The PDK used here is ASAP7 with modified .lib files: the timing, capacitance and power values were changed, while the .lef, .gds and wire RC files are unchanged. All results below are for the modified .lib, and differ from what the original PDK gives.

### src/rtl/serial_parallel_rx.sv
// rtl/serial_parallel_rx.sv - serial byte receiver with comma alignment and lock
// Slides a COMMA search over the bit stream, confirms LOCK_CNT aligned commas, then emits bytes.
module serial_parallel_rx #(
   parameter logic [7:0]  COMMA    = 8'hBC,
   parameter int unsigned LOCK_CNT = 4
) (
   input  logic       clk_32f,
   input  logic       reset,
   input  logic       data_in,
   output logic [7:0] data_rx000,
   output logic       valid_rx000,
   output logic       active
);

   typedef enum logic [1:0] {
      SEARCH  = 2'd0,
      LOCKING = 2'd1,
      ACTIVE  = 2'd2
   } state_t;

   localparam logic [3:0] LOCK_TARGET = 4'(LOCK_CNT);

   state_t      state, state_n;
   logic [7:0]  sr;
   logic [7:0]  next_sr;
   logic [2:0]  bit_cnt, bit_cnt_n;
   logic [3:0]  bc_cnt, bc_cnt_n;
   logic [3:0]  bc_inc;
   logic [7:0]  data_n;
   logic        valid_n;
   logic        active_n;
   logic        boundary;
   logic        is_comma;

   // The byte under test includes the bit arriving this edge, so output has no extra stage.
   assign next_sr  = {sr[6:0], data_in};
   assign is_comma = (next_sr == COMMA);
   assign boundary = (bit_cnt == 3'd7);
   assign bc_inc   = bc_cnt + 4'd1;

   always_ff @(posedge clk_32f) begin
      if (reset) begin
         state       <= SEARCH;
         sr          <= 8'h00;
         bit_cnt     <= 3'd0;
         bc_cnt      <= 4'd0;
         data_rx000  <= 8'h00;
         valid_rx000 <= 1'b0;
         active      <= 1'b0;
      end else begin
         state       <= state_n;
         sr          <= next_sr;
         bit_cnt     <= bit_cnt_n;
         bc_cnt      <= bc_cnt_n;
         data_rx000  <= data_n;
         valid_rx000 <= valid_n;
         active      <= active_n;
      end
   end

   always_comb begin
      state_n   = state;
      bit_cnt_n = bit_cnt;
      bc_cnt_n  = bc_cnt;
      data_n    = data_rx000;
      valid_n   = valid_rx000;
      active_n  = active;

      case (state)
         SEARCH: begin
            data_n   = 8'h00;
            valid_n  = 1'b0;
            active_n = 1'b0;
            if (is_comma) begin
               bit_cnt_n = 3'd0;
               bc_cnt_n  = 4'd1;
               if (LOCK_TARGET == 4'd1) begin
                  state_n  = ACTIVE;
                  active_n = 1'b1;
               end else begin
                  state_n = LOCKING;
               end
            end
         end

         LOCKING: begin
            bit_cnt_n = bit_cnt + 3'd1;
            data_n    = 8'h00;
            valid_n   = 1'b0;
            active_n  = 1'b0;
            // Only boundary-aligned bytes count; a bad byte restarts the sliding search.
            if (boundary) begin
               if (is_comma) begin
                  bc_cnt_n = bc_inc;
                  if (bc_inc == LOCK_TARGET) begin
                     state_n  = ACTIVE;
                     active_n = 1'b1;
                  end
               end else begin
                  state_n  = SEARCH;
                  bc_cnt_n = 4'd0;
               end
            end
         end

         ACTIVE: begin
            bit_cnt_n = bit_cnt + 3'd1;
            active_n  = 1'b1;
            // Lock is sticky: off-boundary commas and any payload are passed through untouched.
            if (boundary) begin
               data_n  = next_sr;
               valid_n = !is_comma;
            end
         end

         default: begin
            state_n = SEARCH;
         end
      endcase
   end

endmodule

### config.mk
export PLATFORM = asap7
export DESIGN_NAME = serial_parallel_rx
export DESIGN_NICKNAME = d
export VERILOG_FILES = /design/src/rtl/serial_parallel_rx.sv
export SDC_FILE = /design/constraint.sdc
export NUM_CORES = 1
export LEC_CHECK = 0
export BUFFER_PORTS_ARGS = -buffer_cell BUFx2_ASAP7_75t_R
export CORE_MARGIN = 3
export CORE_UTILIZATION = 45
export CORNER = TC
export CTS_CLUSTER_SIZE = 25
export DETAILED_ROUTE_END_ITERATION = 7
export PLACE_DENSITY = 0.62
export SLEW_MARGIN = 20
export SYNTH_ARGS = -nofsm -noshare
export SYNTH_HDL_FRONTEND = slang
export SYNTH_SLANG_ARGS = --single-unit
export TC_NLDM_LIB_FILES = /design/modified/asap7sc7p5t_AO_RVT_TT_nldm_211120.lib /design/modified/asap7sc7p5t_INVBUF_RVT_TT_nldm_220122.lib /design/modified/asap7sc7p5t_OA_RVT_TT_nldm_211120.lib /design/modified/asap7sc7p5t_SIMPLE_RVT_TT_nldm_211120.lib /design/modified/asap7sc7p5t_SEQ_RVT_TT_nldm_220123.lib
### constraint.sdc
# times in ps, capacitances in fF
create_clock -name clk_32f -period 210 [get_ports clk_32f]
set_input_delay 0 -clock clk_32f [delete_from_list [all_inputs] [get_ports clk_32f]]
set_output_delay 0 -clock clk_32f [all_outputs]
set_load 2 [all_outputs]
### asap7_excerpts/config.mk
# Some lines of asap7/config.mk
# The design's config.mk overrides what is set with ?=.
export DONT_USE_CELLS          = *x1p*_ASAP7* *xp*_ASAP7*
export DONT_USE_CELLS          += SDF* ICG*
export MIN_ROUTING_LAYER       ?= M2
export MIN_CLK_ROUTING_LAYER   ?= M4
export MAX_ROUTING_LAYER       ?= M7
### asap7_excerpts/tech.lef
# Some lines of asap7/lef/asap7_tech_1x_201209.lef
LAYER M2
  TYPE ROUTING ;
  DIRECTION HORIZONTAL ;
  WIDTH 0.018 ;
  PITCH 0.045 0.036 ;
END M2
LAYER M3
  TYPE ROUTING ;
  DIRECTION VERTICAL ;
  PITCH 0.036 ;
  WIDTH 0.018 ;
END M3
LAYER M4
  TYPE ROUTING ;
  DIRECTION HORIZONTAL ;
  PITCH 0.048 ;
  WIDTH 0.024 ;
END M4
LAYER M5
  TYPE ROUTING ;
  DIRECTION VERTICAL ;
  PITCH 0.048 ;
  WIDTH 0.024 ;
END M5
LAYER M6
  TYPE ROUTING ;
  DIRECTION HORIZONTAL ;
  PITCH 0.064 ;
  WIDTH 0.032 ;
END M6
LAYER M7
  TYPE ROUTING ;
  DIRECTION VERTICAL ;
  PITCH 0.064 ;
  WIDTH 0.032 ;
  TYPE ROUTING ;
  DIRECTION VERTICAL ;
END M7
# Some lines of asap7/lef/asap7sc7p5t_28_R_1x_220121a.lef
SITE asap7sc7p5t
  CLASS CORE ;
  SIZE 0.054 BY 0.270 ;
END asap7sc7p5t
### asap7_excerpts/setRC.tcl
# Some lines of asap7/setRC.tcl
# kohm/um and fF/um, for estimates until the routed wires are extracted.
set_layer_rc -layer M2 -resistance 4.62311E-02 -capacitance 1.84542E-01
set_layer_rc -layer M3 -resistance 3.63251E-02 -capacitance 1.53955E-01
set_layer_rc -layer M4 -resistance 2.03083E-02 -capacitance 1.89434E-01
set_layer_rc -layer M5 -resistance 1.93005E-02 -capacitance 1.71593E-01
set_layer_rc -layer M6 -resistance 1.18619E-02 -capacitance 1.76146E-01
set_layer_rc -layer M7 -resistance 1.25311E-02 -capacitance 1.47030E-01
set_wire_rc -signal -resistance 3.23151E-02 -capacitance 1.73323E-01
set_wire_rc -clock -resistance 5.13971E-02 -capacitance 1.44549E-01
### asap7_excerpts/modified/cells.lib
/* Modified .lib (not the original ASAP7 values) */
/* Excerpt of the modified library that the flow read. Cells: for some kinds of gate, the type with
   the most instances after synthesis (run 1). Some cells of the worst setup path after layout (run
   1) are included. Some of that path's arcs have their delay table, with only the index points near
   the path's slews and loads. Where several tables fit an arc's edges, the slowest sets its delay;
   tables that set no delay on this path are left out. The other tables are samples, cut to their
   first index points. All files have the units and conditions of the first. Everything else is left
   out. */
/* /design/modified/asap7sc7p5t_AO_RVT_TT_nldm_211120.lib (modified) */
library (asap7sc7p5t_AO_RVT_TT_nldm_211120) {
  delay_model : table_lookup;
  capacitive_load_unit (1,ff);
  leakage_power_unit : "1pW";
  time_unit : "1ps";
  voltage_unit : "1V";
  nom_voltage : 0.7;
  lu_table_template (delay_template_7x7_x1) {
    variable_1 : input_net_transition;
    variable_2 : total_output_net_capacitance;
  }
  cell (AO21x1_ASAP7_75t_R) {
    area : 0.08748;
    leakage_power () {
      value : 72.7998;
    }
    pin (Y) {
      direction : output;
      function : "(A1 * A2) + (B)";
      max_capacitance : 46.08;
      timing () {
        related_pin : "B";
        timing_sense : positive_unate;
        timing_type : combinational;
        when : "(!A1 * A2)";
        cell_fall (delay_template_7x7_x1) {
          index_1 ("20, 40");
          index_2 ("0.72, 1.44");
          values ( \
            "17.9707, 20.1835", \
            "21.1274, 23.4148" \
          );
        }
      }
    }
    pin (A1) {
      direction : input;
      capacitance : 0.494862;
    }
    pin (A2) {
      direction : input;
      capacitance : 0.507318;
    }
    pin (B) {
      direction : input;
      capacitance : 0.507956;
    }
  }
}
/* /design/modified/asap7sc7p5t_INVBUF_RVT_TT_nldm_220122.lib (modified) */
library (asap7sc7p5t_INVBUF_RVT_TT_nldm_211120) {
  lu_table_template (delay_template_7x7_x1) {
    variable_1 : input_net_transition;
    variable_2 : total_output_net_capacitance;
  }
  cell (BUFx2_ASAP7_75t_R) {
    area : 0.0729;
    leakage_power () {
      value : 87.3126;
    }
    pin (Y) {
      direction : output;
      function : "A";
      max_capacitance : 92.16;
      timing () {
        related_pin : "A";
        timing_sense : positive_unate;
        timing_type : combinational;
        cell_rise (delay_template_7x7_x1) {
          index_1 ("5, 10, 20");
          index_2 ("1.44, 2.88, 5.76");
          values ( \
            "10.969, 13.1166, 16.9866", \
            "12.1204, 14.2229, 18.1638", \
            "14.2129, 16.3296, 20.1825" \
          );
        }
      }
    }
    pin (A) {
      direction : input;
      capacitance : 0.42208;
    }
  }
  cell (INVx1_ASAP7_75t_R) {
    area : 0.04374;
    leakage_power () {
      value : 48.0893;
    }
    pin (Y) {
      direction : output;
      function : "!A";
      max_capacitance : 46.08;
    }
    pin (A) {
      direction : input;
      capacitance : 0.489743;
    }
  }
  cell (INVx2_ASAP7_75t_R) {
    area : 0.05832;
    pin (Y) {
      direction : output;
      function : "!A";
      max_capacitance : 92.16;
      timing () {
        related_pin : "A";
        timing_sense : negative_unate;
        timing_type : combinational;
        cell_fall (delay_template_7x7_x1) {
          index_1 ("10, 20, 40");
          index_2 ("1.44, 2.88");
          values ( \
            "6.57876, 8.85543", \
            "8.63558, 11.6797", \
            "11.3398, 15.5472" \
          );
        }
      }
    }
    pin (A) {
      direction : input;
      capacitance : 0.94232;
    }
  }
}
/* /design/modified/asap7sc7p5t_OA_RVT_TT_nldm_211120.lib (modified) */
library (asap7sc7p5t_OA_RVT_TT_nldm_211120) {
  lu_table_template (delay_template_7x7_x1) {
    variable_1 : input_net_transition;
    variable_2 : total_output_net_capacitance;
  }
  power_lut_template (power_template_7x7_x1) {
    variable_1 : input_transition_time;
    variable_2 : total_output_net_capacitance;
  }
  cell (OAI21x1_ASAP7_75t_R) {
    area : 0.11664;
    pin (Y) {
      direction : output;
      function : "(!A1 * !A2) + (!B)";
      max_capacitance : 46.08;
      timing () {
        related_pin : "B";
        timing_sense : negative_unate;
        timing_type : combinational;
        when : "(!A1 * A2)";
        cell_rise (delay_template_7x7_x1) {
          index_1 ("10, 20");
          index_2 ("0.72, 1.44");
          values ( \
            "6.23407, 7.5648", \
            "8.24953, 10.0667" \
          );
        }
      }
    }
    pin (A1) {
      direction : input;
      capacitance : 1.07903;
    }
    pin (A2) {
      direction : input;
      capacitance : 0.923922;
    }
    pin (B) {
      direction : input;
      capacitance : 1.21317;
    }
  }
  cell (OAI22x1_ASAP7_75t_R) {
    area : 0.1458;
    leakage_power () {
      value : 133.717;
    }
    pin (Y) {
      direction : output;
      function : "(!A1 * !A2) + (!B1 * !B2)";
      max_capacitance : 46.08;
      internal_power () {
        related_pin : "B2";
        when : "(!A1 * A2 * !B1)";
        rise_power (power_template_7x7_x1) {
          index_1 ("5, 10");
          index_2 ("0.72, 1.44");
          values ( \
            "0.333106, 0.333833", \
            "0.327833, 0.32796" \
          );
        }
      }
    }
    pin (A1) {
      direction : input;
      capacitance : 1.03816;
    }
    pin (A2) {
      direction : input;
      capacitance : 1.17195;
    }
    pin (B1) {
      direction : input;
      capacitance : 0.949386;
    }
    pin (B2) {
      direction : input;
      capacitance : 1.08814;
    }
  }
}
/* /design/modified/asap7sc7p5t_SIMPLE_RVT_TT_nldm_211120.lib (modified) */
library (asap7sc7p5t_SIMPLE_RVT_TT_nldm_211120) {
  lu_table_template (delay_template_7x7_x1) {
    variable_1 : input_net_transition;
    variable_2 : total_output_net_capacitance;
  }
  power_lut_template (power_template_7x7_x1) {
    variable_1 : input_transition_time;
    variable_2 : total_output_net_capacitance;
  }
  cell (AND2x2_ASAP7_75t_R) {
    area : 0.08748;
    leakage_power () {
      value : 127.318;
    }
    pin (Y) {
      direction : output;
      function : "(A * B)";
      max_capacitance : 92.16;
      timing () {
        related_pin : "A";
        timing_sense : positive_unate;
        timing_type : combinational;
        cell_rise (delay_template_7x7_x1) {
          index_1 ("5, 10");
          index_2 ("1.44, 2.88, 5.76");
          values ( \
            "15.8935, 18.8242, 23.9161", \
            "16.8842, 19.8061, 24.9176" \
          );
        }
      }
    }
    pin (A) {
      direction : input;
      capacitance : 0.405994;
    }
    pin (B) {
      direction : input;
      capacitance : 0.44211;
    }
  }
  cell (NAND2x1_ASAP7_75t_R) {
    area : 0.08748;
    leakage_power () {
      value : 66.6019;
    }
    pin (Y) {
      direction : output;
      function : "(!A) + (!B)";
      max_capacitance : 46.08;
      timing () {
        related_pin : "A";
        timing_sense : negative_unate;
        timing_type : combinational;
        cell_rise (delay_template_7x7_x1) {
          index_1 ("5, 10");
          index_2 ("0.72, 1.44, 2.88");
          values ( \
            "7.57528, 9.73915, 13.9596", \
            "8.82752, 11.0624, 15.2688" \
          );
        }
      }
    }
    pin (A) {
      direction : input;
      capacitance : 0.792146;
    }
    pin (B) {
      direction : input;
      capacitance : 0.792265;
    }
  }
  cell (NOR2x1_ASAP7_75t_R) {
    area : 0.08748;
    leakage_power () {
      value : 47.5964;
    }
    pin (Y) {
      direction : output;
      function : "(!A * !B)";
      max_capacitance : 46.08;
      timing () {
        related_pin : "A";
        timing_sense : negative_unate;
        timing_type : combinational;
        cell_rise (delay_template_7x7_x1) {
          index_1 ("5, 10");
          index_2 ("0.72, 1.44, 2.88");
          values ( \
            "5.7926, 7.54369, 10.9934", \
            "6.73104, 8.49596, 11.9636" \
          );
        }
      }
      internal_power () {
        related_pin : "B";
        rise_power (power_template_7x7_x1) {
          index_1 ("5, 10, 20");
          index_2 ("0.72, 1.44, 2.88");
          values ( \
            "0.202992, 0.20697, 0.209829", \
            "0.196556, 0.202678, 0.204376", \
            "0.192138, 0.1954, 0.199024" \
          );
        }
      }
    }
    pin (A) {
      direction : input;
      capacitance : 0.89121;
    }
    pin (B) {
      direction : input;
      capacitance : 0.90529;
    }
  }
  cell (OR3x1_ASAP7_75t_R) {
    area : 0.08748;
    leakage_power () {
      value : 106.689;
    }
    pin (Y) {
      direction : output;
      function : "(A) + (B) + (C)";
      max_capacitance : 46.08;
    }
    pin (A) {
      direction : input;
      capacitance : 0.585594;
    }
    pin (B) {
      direction : input;
      capacitance : 0.547531;
    }
    pin (C) {
      direction : input;
      capacitance : 0.547815;
    }
  }
  cell (OR5x1_ASAP7_75t_R) {
    area : 0.11664;
    pin (Y) {
      direction : output;
      function : "(A) + (B) + (C) + (D) + (E)";
      max_capacitance : 46.08;
      timing () {
        related_pin : "D";
        timing_sense : positive_unate;
        timing_type : combinational;
        cell_fall (delay_template_7x7_x1) {
          index_1 ("20, 40");
          index_2 ("1.44, 2.88");
          values ( \
            "43.4693, 49.5107", \
            "46.4261, 52.4499" \
          );
        }
      }
    }
    pin (A) {
      direction : input;
      capacitance : 0.511494;
    }
    pin (B) {
      direction : input;
      capacitance : 0.46497;
    }
    pin (C) {
      direction : input;
      capacitance : 0.463326;
    }
    pin (D) {
      direction : input;
      capacitance : 0.46395;
    }
    pin (E) {
      direction : input;
      capacitance : 0.500885;
    }
  }
}
/* /design/modified/asap7sc7p5t_SEQ_RVT_TT_nldm_220123.lib (modified) */
library (asap7sc7p5t_SEQ_RVT_TT_nldm_220123) {
  lu_table_template (delay_template_7x7) {
    variable_1 : input_net_transition;
    variable_2 : total_output_net_capacitance;
  }
  power_lut_template (passive_power_template_7x1) {
    variable_1 : input_transition_time;
  }
  cell (DFFHQNx1_ASAP7_75t_R) {
    area : 0.2916;
    leakage_power () {
      value : 257.305;
    }
    pin (QN) {
      direction : output;
      function : "IQN";
      max_capacitance : 46.08;
      timing () {
        related_pin : "CLK";
        timing_sense : non_unate;
        timing_type : rising_edge;
        cell_rise (delay_template_7x7) {
          index_1 ("10, 20, 40");
          index_2 ("2.88, 5.76");
          values ( \
            "38.6995, 47.0822", \
            "40.7526, 49.1359", \
            "44.16, 52.5407" \
          );
        }
      }
    }
    pin (CLK) {
      direction : input;
      capacitance : 0.360799;
      internal_power () {
        when : "(!D * !QN)";
        fall_power (passive_power_template_7x1) {
          index_1 ("5, 10");
          values ( \
            "0.292657, 0.290907" \
          );
        }
      }
    }
    pin (D) {
      direction : input;
      capacitance : 0.424705;
    }
    ff (IQN,IQNN) {
      clocked_on : "CLK";
      next_state : "!D";
    }
  }
}
# results with the modified .lib
* Word level (Yosys, flattened, before mapping)
Index checks and enable logic that the tools add are counted.
Word-level totals: register bits after elaboration 26, output and inout bits 10, word-level logic and storage cells 50
Operators by class: add/sub/neg operators 2, equality and inequality tests 9, muxes and demuxes 19, bitwise logic cells 1, reduce and logical (&&, ||, !) cells 12
Operators by type and width (number):
- $pmux W8 S2 | 1
- $mux W4 | 3
- $eq A8 B8 Y1 const B | 1
- $mux W2 | 4
- $mux W8 | 1
- $pmux W4 S2 | 1
- $ne A2 B2 Y1 const B | 3
- $pmux W2 S3 | 1
- $pmux W3 S2 | 1
- $reduce_bool A2 Y1 | 3
- $add A4 B1 Y4 const B | 1
- $eq A4 B3 Y1 const B | 1
- $mux W1 | 4
- $reduce_and A2 Y1 | 2
- $reduce_and A4 Y1 | 1
- $reduce_or A2 Y1 | 2
- $add A3 B1 Y3 const B | 1
- $eq A3 B3 Y1 const B | 1
- $mux W3 | 1
- $ne A3 B3 Y1 const B | 1
- $pmux W1 S3 | 1
- $reduce_and A3 Y1 | 1
- $reduce_bool A3 Y1 | 1
- $eq A2 B1 Y1 const B | 1
- other kinds (5) | 5

* Longest topological paths before layout
Gate-level depths: netlist (run 1).
word-level depth 6, depth in mapped cells 6, gate-level depth less buffers 5

* Least setup slack after synthesis (run 1)
No wires, ideal clock.
kind flip-flop to flip-flop, from register sr[5], to register state[1], setup time 12.7 ps, data arrival time 154.6 ps, data required time 197.3 ps, setup slack 42.7 ps, stages on the path, launching flop included 6, period minus slack after synthesis 167.3 ps, cell sequence DFFHQNx1 INVx2 OR4x1 OR4x1 OR3x1 AOI21x1
Between the ends: cells in the longest elaborated chain, start to end 4, elaborated cells on any way between the ends 7, classes of those cells eq/ne (3); mux (3); reduce/logical (1)
RTL lines:
- start, declared | line 24 | logic [7:0] sr;
- start signal, assigned | line 52 | sr <= next_sr;
- $eq A8 B8 Y1 (*) | line 37 | assign is_comma = (next_sr == COMMA);
- $mux W2 | line 93 | if (is_comma) begin
- $mux W2 | line 92 | if (boundary) begin
- $pmux W2 S3 | line 69 | case (state)
- end signal, assigned | line 51 | state <= state_n;
- end, declared | line 23 | state_t state, state_n;
Mark *: on every way between the ends. The rest lies on a longest branch, timed or not. The select of a mux whose other input is x is not followed. A chain may end at the register's enable or synchronous reset.

* Final worst setup path (run 1)
from register sr[5], to register bc_cnt[3]
Between the ends: cells in the longest elaborated chain, start to end 4, elaborated cells on any way between the ends 6, classes of those cells eq/ne (2); mux (3); reduce/logical (1)
RTL lines:
- $eq A8 B8 Y1 (*) | line 37
- $mux W4 | line 93
- $mux W4 | line 92
- $pmux W4 S2 | line 69
- end signal, assigned | line 54 | bc_cnt <= bc_cnt_n;
- end, declared | line 27 | logic [3:0] bc_cnt, bc_cnt_n;
Marks and branches as above.

* Use of the excerpt's cells after synthesis (run 1)
Instances and area:
- DFFHQNx1 | number 26, area of all instances 7.582 um^2
- INVx1 | number 20, area of all instances 0.875 um^2
- NOR2x1 | number 13, area of all instances 1.137 um^2
- BUFx2 | number 8, area of all instances 0.583 um^2
- OAI22x1 | number 7, area of all instances 1.021 um^2
- AO21x1 | number 7, area of all instances 0.612 um^2
- OR3x1 | number 7, area of all instances 0.612 um^2
- OAI21x1 | number 5, area of all instances 0.583 um^2
- NAND2x1 | number 4, area of all instances 0.350 um^2
- OR5x1 | number 2, area of all instances 0.233 um^2
- AND2x2 | number 2, area of all instances 0.175 um^2
- INVx2 | number 1, area of all instances 0.058 um^2
- types not in the excerpt (10) | number 21, area of all instances 2.508 um^2
- all cells | number 123, area of all instances 16.330 um^2

* Worst setup path after layout (run 1), arc by arc
Extracted parasitics: loads include the wires, and delays are computed at the effective capacitance, not at the whole load.
Launch: kind flip-flop to flip-flop, clock arrival at the launching flip-flop 29.3 ps
Arcs:
- DFFHQNx1 | pins CLK to QN, edge in and out rise to rise, input wire delay 0.0 ps, input transition 24.6 ps, fanout 3, output load 2.97 fF, cell delay 41.7 ps
- INVx2 | pins A to Y, edge in and out rise to fall, input wire delay 0.2 ps, input transition 24.2 ps, fanout 1, output load 0.62 fF, cell delay 7.3 ps
- OR4x1 | pins C to Y, edge in and out fall to fall, input wire delay 0.0 ps, input transition 7.1 ps, fanout 5, output load 4.40 fF, cell delay 43.6 ps
- OR5x1 | pins D to Y, edge in and out fall to fall, input wire delay 0.4 ps, input transition 34.0 ps, fanout 3, output load 1.96 fF, cell delay 47.6 ps
- AO21x1 | pins B to Y, edge in and out fall to fall, input wire delay 0.2 ps, input transition 21.6 ps, fanout 1, output load 1.34 fF, cell delay 20.1 ps
- OAI21x1 | pins B to Y, edge in and out fall to rise, input wire delay 0.1 ps, input transition 10.3 ps, fanout 1, output load 0.54 fF, cell delay 6.0 ps
End of the path: data arrival time 196.6 ps, data required time 232.1 ps, setup slack 35.5 ps

# results with the modified .lib
==> results of run 1 <==
-- cells in the final DEF (no fill, tap or decap) --
cell and n:
AOI211x1 1, BUFx2 20, INVx2 1, OA211x2 4, OR5x1 2, NOR2x1 13, DFFHQNx1 26, AOI21x1 3
NAND2x1 4, AND3x1 1, INVx1 20, OAI22x1 7, AOI221x1 1, AND2x2 2, OA21x2 3, OR4x1 5
INVx3 1, BUFx3 1, NOR3x1 1, OAI21x1 5, AO21x1 7, OR2x2 1, OR3x1 7, NAND3x1 1
-- cell usage after synthesis, types with 3 or more instances --
master / count / area (um2)
AOI21x1: 3 / 0.350
NOR2x1: 13 / 1.14
OA21x2: 3 / 0.306
INVx1: 20 / 0.875
OA211x2: 4 / 0.467
OR4x1: 5 / 0.510
NAND2x1: 4 / 0.350
AO21x1: 7 / 0.612
BUFx2: 8 / 0.583
OAI22x1: 7 / 1.02
OR3x1: 7 / 0.612
DFFHQNx1: 26 / 7.58
OAI21x1: 5 / 0.583
-- path summary, 6_finish.rpt --
check	startpoint	endpoint	slack (ps)
max	sr[5]	bc_cnt[3]	36
min	reset	bit_cnt[0]	2
max reg2reg	sr[5]	bc_cnt[3]	36
min reg2reg	data_rx000[0]	data_rx000[0]	32
-- registers in the layout (all words and copies together) (netlist names) --
register	flops
bc_cnt	4
data_rx000	8
valid_rx000	1
active	1
sr	7
state	2
bit_cnt	3
-- through the flow --
stage / utilization / std cells / hold WS [ps]
global route: 0.547 / 179 / 2.72
CTS: 0.547 / 179 / 1.46
global placement: 0.528 / 170 / 18.9
finish: 0.547 / 179 / 1.78
detailed placement: 0.528 / 170 / 18.8
floorplan: - / 123 / 4.36
-- metal layers --
metal / track usage / up-vias / wire (um)
M5: 0.00631 / 0 / 7
M1: - / 438 / -
M2: 0.0544 / 565 / 118
M3: 0.0472 / 42 / 133
M7: 0 / - / 0
M4: 0.0111 / 10 / 23
M6: 0 / 0 / 0
-- cells by family after synthesis --
kind of cell,Yosys count,synth area share
buffers and inverters,29,0.0929
AOI/OAI and AO/OA,31,0.228
DFF,26,0.464
and+or+nand+nor,37,0.215
-- power by group through the flow --
stage | logic, W | registers (W) | clock network [W]
6_report | 0.00000551 | 0.0000756 | 0.0000512
5_1_grt | 0.00000595 | 0.0000757 | 0.0000553
2_1_floorplan | 0.00000352 | 0.0000787 | 0
4_1_cts | 0.00000556 | 0.0000756 | 0.0000517
3_5_place_dp | 0.00000419 | 0.0000788 | 0
3_3_place_gp | 0.00000420 | 0.0000788 | 0
-- worst max-delay path, stage by stage, from the launching register on --
cell      delay, ps
DFFHQNx1         42
INVx2             7
OR4x1            44
OR5x1            48
AO21x1           20
OAI21x1           6
-- layout make-up --
class                           instances  area share
Tap cell                               42      0.0659
Clock inverter                          1     0.00392
Inverter                               21      0.0502
Clock buffer                            3      0.0118
Timing Repair Buffer                   18      0.0714
Multi-Input combinational cell         68       0.389
Sequential cell                        26       0.408
==> flow_metrics.env, run 1 <==
export IMPL_status="finished clean"
export IMPL_cp_arrival_ps=197
export IMPL_grt_pass1_vias=1011
export IMPL_fmax_ghz=5.73
export IMPL_r2r_cells=5
export IMPL_slew_violations=0
export IMPL_drive_above_1_share=0.241
export IMPL_n_antenna_cell=0
export IMPL_mappedNetlistArea_um2=16.3
export IMPL_via_per_inst=5.89
export IMPL_initial_core_util=0.480
export IMPL_fin_total_pwr_w=0.000132
export IMPL_syn_nets=126
export IMPL_ys_seq_area_frac=0.464
export IMPL_globalplace_congestion=0.463
export IMPL_finalCritPeriodShare=0.831
export IMPL_fp_dieArea_um2=145
export IMPL_num_fill_cells=181
export IMPL_clkTransAtPathRegs_ps=25
export IMPL_io_buffers=12
export IMPL_place_area_um2=17.9
export IMPL_power_density_mw_per_mm2=7120
export IMPL_p_leak_nw=13.7
export IMPL_dr_pass1_iters=2
export IMPL_setup_viol=0
export IMPL_cts_hold_buf=5
export IMPL_h_tree_depth=1
export IMPL_pre_cts_slack_ps=34.9
export IMPL_cts_buffer_depth=2
export IMPL_dpl_hpwl_um=213
export IMPL_avgSynthCellArea_um2=0.133
export IMPL_endpoint_kind="register"
export IMPL_drc=0
export IMPL_criticalPathCategory="register to register"
export IMPL_core_um2=34.0
export IMPL_yosys_most_used_dff="DFFHQNx1"
export IMPL_hold_viol=0
export IMPL_crit_path_start_kind="register"
export IMPL_cts_made_buffers=3
export IMPL_num_rows=21
export IMPL_rsz0062_at_grt="false"
export IMPL_ys_async_sr_fraction=0
export IMPL_clock_sinks=26
export IMPL_seq_area_um2=7.58
export IMPL_cts_tree="done"
export IMPL_area_growth_pct=13.8
export IMPL_crit_required_ps=232
export IMPL_cts_resized=0
export IMPL_ios=13
export IMPL_globalRouteOverflowTotal=0
export IMPL_vdd_drop_max_mv=2.89
export IMPL_worstMarginPinSlew_ps=73.7
export IMPL_switchingPower_w=0.0000421
export IMPL_nets=141
export IMPL_drt_iter0_drc=33
export IMPL_clock_latency_ps=29
export IMPL_final_area_um2=18.6
export IMPL_final_setup_worst_slack_ps=35.5
export IMPL_wire_per_inst_um=1.58
export IMPL_grt_pass1_wl_um=475
export IMPL_wl_um=283
export IMPL_post_route_min_period_ps=174
export IMPL_yosysUniqueCellTypes=22
export IMPL_antenna_left=0
export IMPL_maxCapViolCount=0
export IMPL_netlist_instances=123
export IMPL_setup_tns_final_ps=0
export IMPL_vias=1055
export IMPL_ys_seq_elements=26
export IMPL_combPwrFrac=0.042
export IMPL_grt_usage=0.0245
export IMPL_clock_power_share=0.387
export IMPL_internal_power_w=0.0000902
export IMPL_yosysWarnings=1
export IMPL_postCtsSetupRepairBufs=0
export IMPL_die_x_um=12.0
export IMPL_multi_input_area_um2=7.23
export IMPL_critPathMaxFanout=5
export IMPL_holdPathStages=4
export IMPL_root_buffer="BUFx2"
export IMPL_slew_headroom=0.770
export IMPL_seq_power_share=0.571
export IMPL_switching_share=0.318
export IMPL_grt_max_degree=16
export IMPL_finClkSkew_ps=2.52
export IMPL_min_path_type="input port to register"
export IMPL_dieHeight_um=12.0
No activity file was read; power rests on OpenSTA's default activity.
==> run 2: changes to the inputs <==
PLACE_DENSITY = 0.65   (was 0.62)
clock period = 145 ps   (was 210 ps; I/O delays follow)
# results with the modified .lib
==> flow_metrics.env, run 2 (synthesis gave the netlist of run 1 again) <==
export IMPL_root_buffer="BUFx2"
export IMPL_worstHoldStart="reset"
export IMPL_cp_arrival_ps=181
export IMPL_wl_um=310
export IMPL_regToRegSetupSlack_ps=-12
export IMPL_fp_dieArea_um2=145
export IMPL_nets=167
export IMPL_via_per_inst=5.68
export IMPL_core_um2=34.0
export IMPL_top_usage_layer="M2"
export IMPL_maxCapViolCount=0
export IMPL_vdd_drop_max_mv=3.66
export IMPL_crit_required_ps=169
export IMPL_endpoint_kind="register"
export IMPL_clock_power_share=0.384
export IMPL_status="finished, violations left"
export IMPL_globalplace_congestion=0.484
export IMPL_fin_cells=205
export IMPL_worstReg2RegStart="sr[0]"
export IMPL_reg_top3="data_rx000 x8, sr x7, bc_cnt x4"
export IMPL_internal_power_w=0.000132
export IMPL_switching_share=0.317
export IMPL_layout_commonest_cell="DFFHQNx1"
export IMPL_finClkSkew_ps=2.48
export IMPL_min_to="bit_cnt[1]"
export IMPL_globalRouteOverflowTotal=0
export IMPL_fmax_ghz=6.36
export IMPL_initial_core_util=0.480
export IMPL_holdPathStages=4
export IMPL_clock_sinks=26
export IMPL_num_rows=21
export IMPL_m4_usage=0.0146
export IMPL_grt_pass1_wl_um=515
export IMPL_dpl_hpwl_um=241
export IMPL_power_density_mw_per_mm2=9030
export IMPL_setup_tns_final_ps=-70.2
export IMPL_slew_headroom=0.883
export IMPL_r2r_end="bc_cnt[3]"
export IMPL_r2r_cells=5
export IMPL_criticalPathCategory="register to register"
export IMPL_vias=1165
export IMPL_slew_violations=0
export IMPL_drt_iter0_drc=15
export IMPL_top_register="data_rx000"
export IMPL_die_x_um=12.0
export IMPL_drc=0
export IMPL_final_cell_mix="DFFHQNx1, BUFx3, INVx1, BUFx2, NOR2x1"
export IMPL_antenna_left=0
export IMPL_seq_power_share=0.562
export IMPL_min_path_type="input port to register"
export IMPL_largest_reg_flops=8
export IMPL_h_tree_depth=1
export IMPL_post_route_min_period_ps=157
export IMPL_fin_total_pwr_w=0.000193
export IMPL_hold_viol=0
export IMPL_switchingPower_w=0.0000612
export IMPL_ios=13
export IMPL_violations="setup timing"
export IMPL_cts_buffer_depth=2
export IMPL_worstMarginPinSlew_ps=37.6
export IMPL_drive_above_1_share=0.393
export IMPL_n_antenna_cell=0
export IMPL_m2_usage=0.0542
export IMPL_cts_made_buffers=3
export IMPL_grt_max_degree=16
export IMPL_p_leak_nw=17.6
export IMPL_finalCritPeriodShare=1.08
export IMPL_clock_latency_ps=29
export IMPL_num_fill_cells=170
export IMPL_combPwrFrac=0.054
export IMPL_final_setup_worst_slack_ps=-12.1
export IMPL_fin_util=0.630
export IMPL_io_buffers=12
export IMPL_area_growth_pct=31.1
export IMPL_setup_viol=9
export IMPL_crit_path_start_kind="register"
export IMPL_cts_tree="done"
export IMPL_use_m3=0.0525
export IMPL_critPathMaxFanout=4
export IMPL_dieHeight_um=12.0
export IMPL_grt_usage=0.0262
export IMPL_numPlacedInstances=194
export IMPL_dr_pass1_iters=2
export IMPL_grt_pass1_vias=1149
export IMPL_wire_per_inst_um=1.51
export IMPL_clkTransAtPathRegs_ps=24
export IMPL_rsz0062_at_grt="true"
-- run 2: cell types whose count changed in the layout (fill, tap and decap cells not counted), sizes merged --
cell / change
BUF: +26
-- run 2: layer usage --
layer	wire length [um]	part of all wire	up-vias
M1	-	-	488
M2	118	0.38	608
M3	153	0.49	59
M4	34	0.11	10
M5	4	0.013	0
M6	0	0	0
M7	0	0	-
-- run 2: how the worst max path moves through the flow --
| stage | slack [ps] | start | to | cells past startpoint |
|---|---|---|---|---|
| floorplan | -21 | sr[5] | bc_cnt[2] | 5 |
| global placement | -13 | sr[0] | bc_cnt[3] | 5 |
| detailed placement | -17 | sr[0] | bc_cnt[3] | 5 |
| CTS | -14 | sr[0] | bc_cnt[3] | 5 |
| global route | -16 | sr[0] | bc_cnt[3] | 5 |
| finish | -12 | sr[0] | bc_cnt[3] | 5 |
-- run 2: power groups by stage --
| stage | sequential (W) | clock (W) | combinational [W] |
|---|---|---|---|
| 3_5_place_dp | 0.000113 | 0 | 0.00000892 |
| 5_1_grt | 0.000109 | 0.0000812 | 0.0000111 |
| 3_3_place_gp | 0.000113 | 0 | 0.00000885 |
| 2_1_floorplan | 0.000114 | 0 | 0.00000509 |
| 6_report | 0.000109 | 0.0000742 | 0.0000104 |
| 4_1_cts | 0.000109 | 0.0000756 | 0.0000105 |
-- run 2: area by class of cell --
cell class	count	area [um2]	share of cell area
Timing Repair Buffer	44	3.79	0.177
Multi-Input combinational cell	68	7.57	0.354
Clock inverter	1	0.0729	0.00341
Clock buffer	3	0.219	0.0102
Sequential cell	26	7.58	0.354
Tap cell	42	1.22	0.0572
Inverter	21	0.948	0.0443
-- run 2: through the flow --
stage          hold slack, ps  cell area (um2)  setup WS, ps
2_1_floorplan            4.36             16.3         -20.8
4_1_cts                  1.03             21.2         -14.0
5_1_grt                 0.878             21.4         -16.3
3_5_place_dp             17.1             20.2         -17.2
6_report                 1.25             21.4         -12.1
3_3_place_gp             17.0             20.2         -13.0
-- run 2: worst max-delay path, cell delays in order, from the launching register on --
cell and delay [ps]:
DFFHQNx1 35, INVx1 7, OR4x1 34, OR5x1 48, AO21x1 20, OAI21x1 6
-- run 2: timing repair --
item | CTS | global route
pin swaps | 11 | 4
resized for setup | 3 | 2
setup buffers | 3 | 0
hold endpoints to repair | 12 | 0
hold buffers | 4 | 0
setup endpoints to repair | 10 | 17
==> run 3: changes to the inputs <==
CORE_UTILIZATION = 25   (was 45)
PLACE_DENSITY = 0.41   (was 0.65)
# results with the modified .lib
==> flow_metrics.env, run 3 (synthesis gave the netlist of run 1 again) <==
export IMPL_worstMarginPinSlew_ps=32.1
export IMPL_setup_viol=11
export IMPL_clock_latency_ps=31
export IMPL_clkTransAtPathRegs_ps=25
export IMPL_post_route_min_period_ps=154
export IMPL_internal_power_w=0.000133
export IMPL_vdd_drop_max_mv=3.04
export IMPL_crit_required_ps=168
export IMPL_num_rows=29
export IMPL_clock_power_share=0.394
export IMPL_clock_sinks=26
export IMPL_dr_pass1_iters=3
export IMPL_finalCritPeriodShare=1.06
export IMPL_fin_util=0.352
export IMPL_area_growth_pct=35.7
export IMPL_vias=1125
export IMPL_ios=13
export IMPL_combPwrFrac=0.056
export IMPL_largest_reg_flops=8
export IMPL_wire_per_inst_um=1.41
export IMPL_cp_arrival_ps=177
export IMPL_finClkSkew_ps=2.86
export IMPL_nets=169
export IMPL_globalplace_congestion=0.505
export IMPL_p_leak_nw=18.1
export IMPL_die_x_um=14.1
export IMPL_criticalPathCategory="register to register"
export IMPL_grt_usage=0.0203
export IMPL_core_um2=63.0
export IMPL_hold_viol=0
export IMPL_rsz0062_at_grt="true"
export IMPL_reg_top3="data_rx000 x8, sr x7, bc_cnt x4"
export IMPL_h_tree_depth=1
export IMPL_numPlacedInstances=213
export IMPL_slew_violations=0
export IMPL_pre_cts_slack_ps=-12.5
export IMPL_critPathMaxFanout=3
export IMPL_grt_pass1_wl_um=524
export IMPL_dpl_hpwl_um=255
export IMPL_antenna_left=0
export IMPL_power_density_mw_per_mm2=8910
export IMPL_fin_cells=223
export IMPL_drc=0
export IMPL_drive_above_1_share=0.406
export IMPL_wl_um=314
export IMPL_initial_core_util=0.259
export IMPL_endpoint_kind="register"
export IMPL_io_buffers=12
export IMPL_violations="setup timing"
export IMPL_switching_share=0.329
export IMPL_grt_max_degree=16
export IMPL_cts_made_buffers=3
export IMPL_dieHeight_um=14.1
export IMPL_crit_path_start_kind="register"
export IMPL_final_cell_mix="DFFHQNx1, BUFx3, INVx1, BUFx2, NOR2x1"
export IMPL_drt_iter0_drc=24
export IMPL_globalRouteOverflowTotal=0
export IMPL_holdWs_ps=1.46
export IMPL_min_path_type="input port to register"
export IMPL_status="finished, violations left"
export IMPL_n_antenna_cell=0
export IMPL_top_register="data_rx000"
export IMPL_cts_buffer_depth=2
export IMPL_switchingPower_w=0.0000650
export IMPL_maxCapViolCount=0
export IMPL_via_per_inst=5.04
export IMPL_grt_pass1_vias=1140
export IMPL_root_buffer="BUFx2"
export IMPL_cts_tree="done"
export IMPL_fmax_ghz=6.51
export IMPL_fin_total_pwr_w=0.000198
export IMPL_fp_dieArea_um2=198
export IMPL_seq_power_share=0.550
export IMPL_slew_headroom=0.900
export IMPL_final_setup_worst_slack_ps=-8.65
[run 3: cell count changes in the layout (fill, tap and decap cells not counted), sizes merged]
cell  change
BUF       +2
[run 3: critical path, cell delays in order (launching register included)]
cell      delay [ps]
DFFHQNx1          35
INVx1              7
OR4x1             32
OR5x1             46
AO21x1            20
OAI21x1            6
[run 3: power by group through the flow]
stage	sequential [W]	combinational (W)	clock, W
after floorplan	0.000114	0.00000509	0
after global placement	0.000113	0.00000915	0
after detailed placement	0.000113	0.00000910	0
after CTS	0.000109	0.0000108	0.0000795
after global routing	0.000109	0.0000119	0.0000848
final	0.000109	0.0000111	0.0000777
[run 3: layout make-up]
| class | instances | area (um2) |
|---|---|---|
| Clock buffer | 3 | 0.219 |
| Clock inverter | 1 | 0.0729 |
| Fill cell | 331 | 40.8 |
| Inverter | 21 | 0.948 |
| Multi-Input combinational cell | 68 | 7.63 |
| Sequential cell | 26 | 7.58 |
| Tap cell | 58 | 1.69 |
| Timing Repair Buffer | 46 | 4.02 |
[run 3: path summary, 6_finish.rpt]
| check | from | endpoint | slack, ps | depth (start not counted) |
|---|---|---|---|---|
| max reg2reg | sr[0] | bc_cnt[2] | -9 | 5 |
| max | sr[0] | bc_cnt[2] | -9 | 5 |
| min | reset | bit_cnt[0] | 1 | 4 |
| min reg2reg | data_rx000[1] | data_rx000[1] | 32 | 1 |
[run 3: layer usage]
layer  track usage  wire [um]  up-vias
M1               -          -      493
M2          0.0436        135      593
M3          0.0389        148       28
M4          0.0120         21       11
M5         0.00428          9        0
M6               0          0        0
M7               0          0        -
[run 3: metrics by stage]
stage,TNS (ps),cell area (um2)
6_report,-59.4,22.2
5_1_grt,-112,22.2
4_1_cts,-60.2,21.8
3_5_place_dp,-67.4,21.0
3_3_place_gp,-59.7,21.0
2_1_floorplan,-106,16.3
[run 3: what timing repair did]
item                                    4_1_cts  5_1_grt
endpoints found under the setup margin       10       18
hold buffers                                  4        0
pin swaps                                    10        5
hold endpoints to repair                     15        0
resized for setup                             3        3
setup buffers                                 1        1
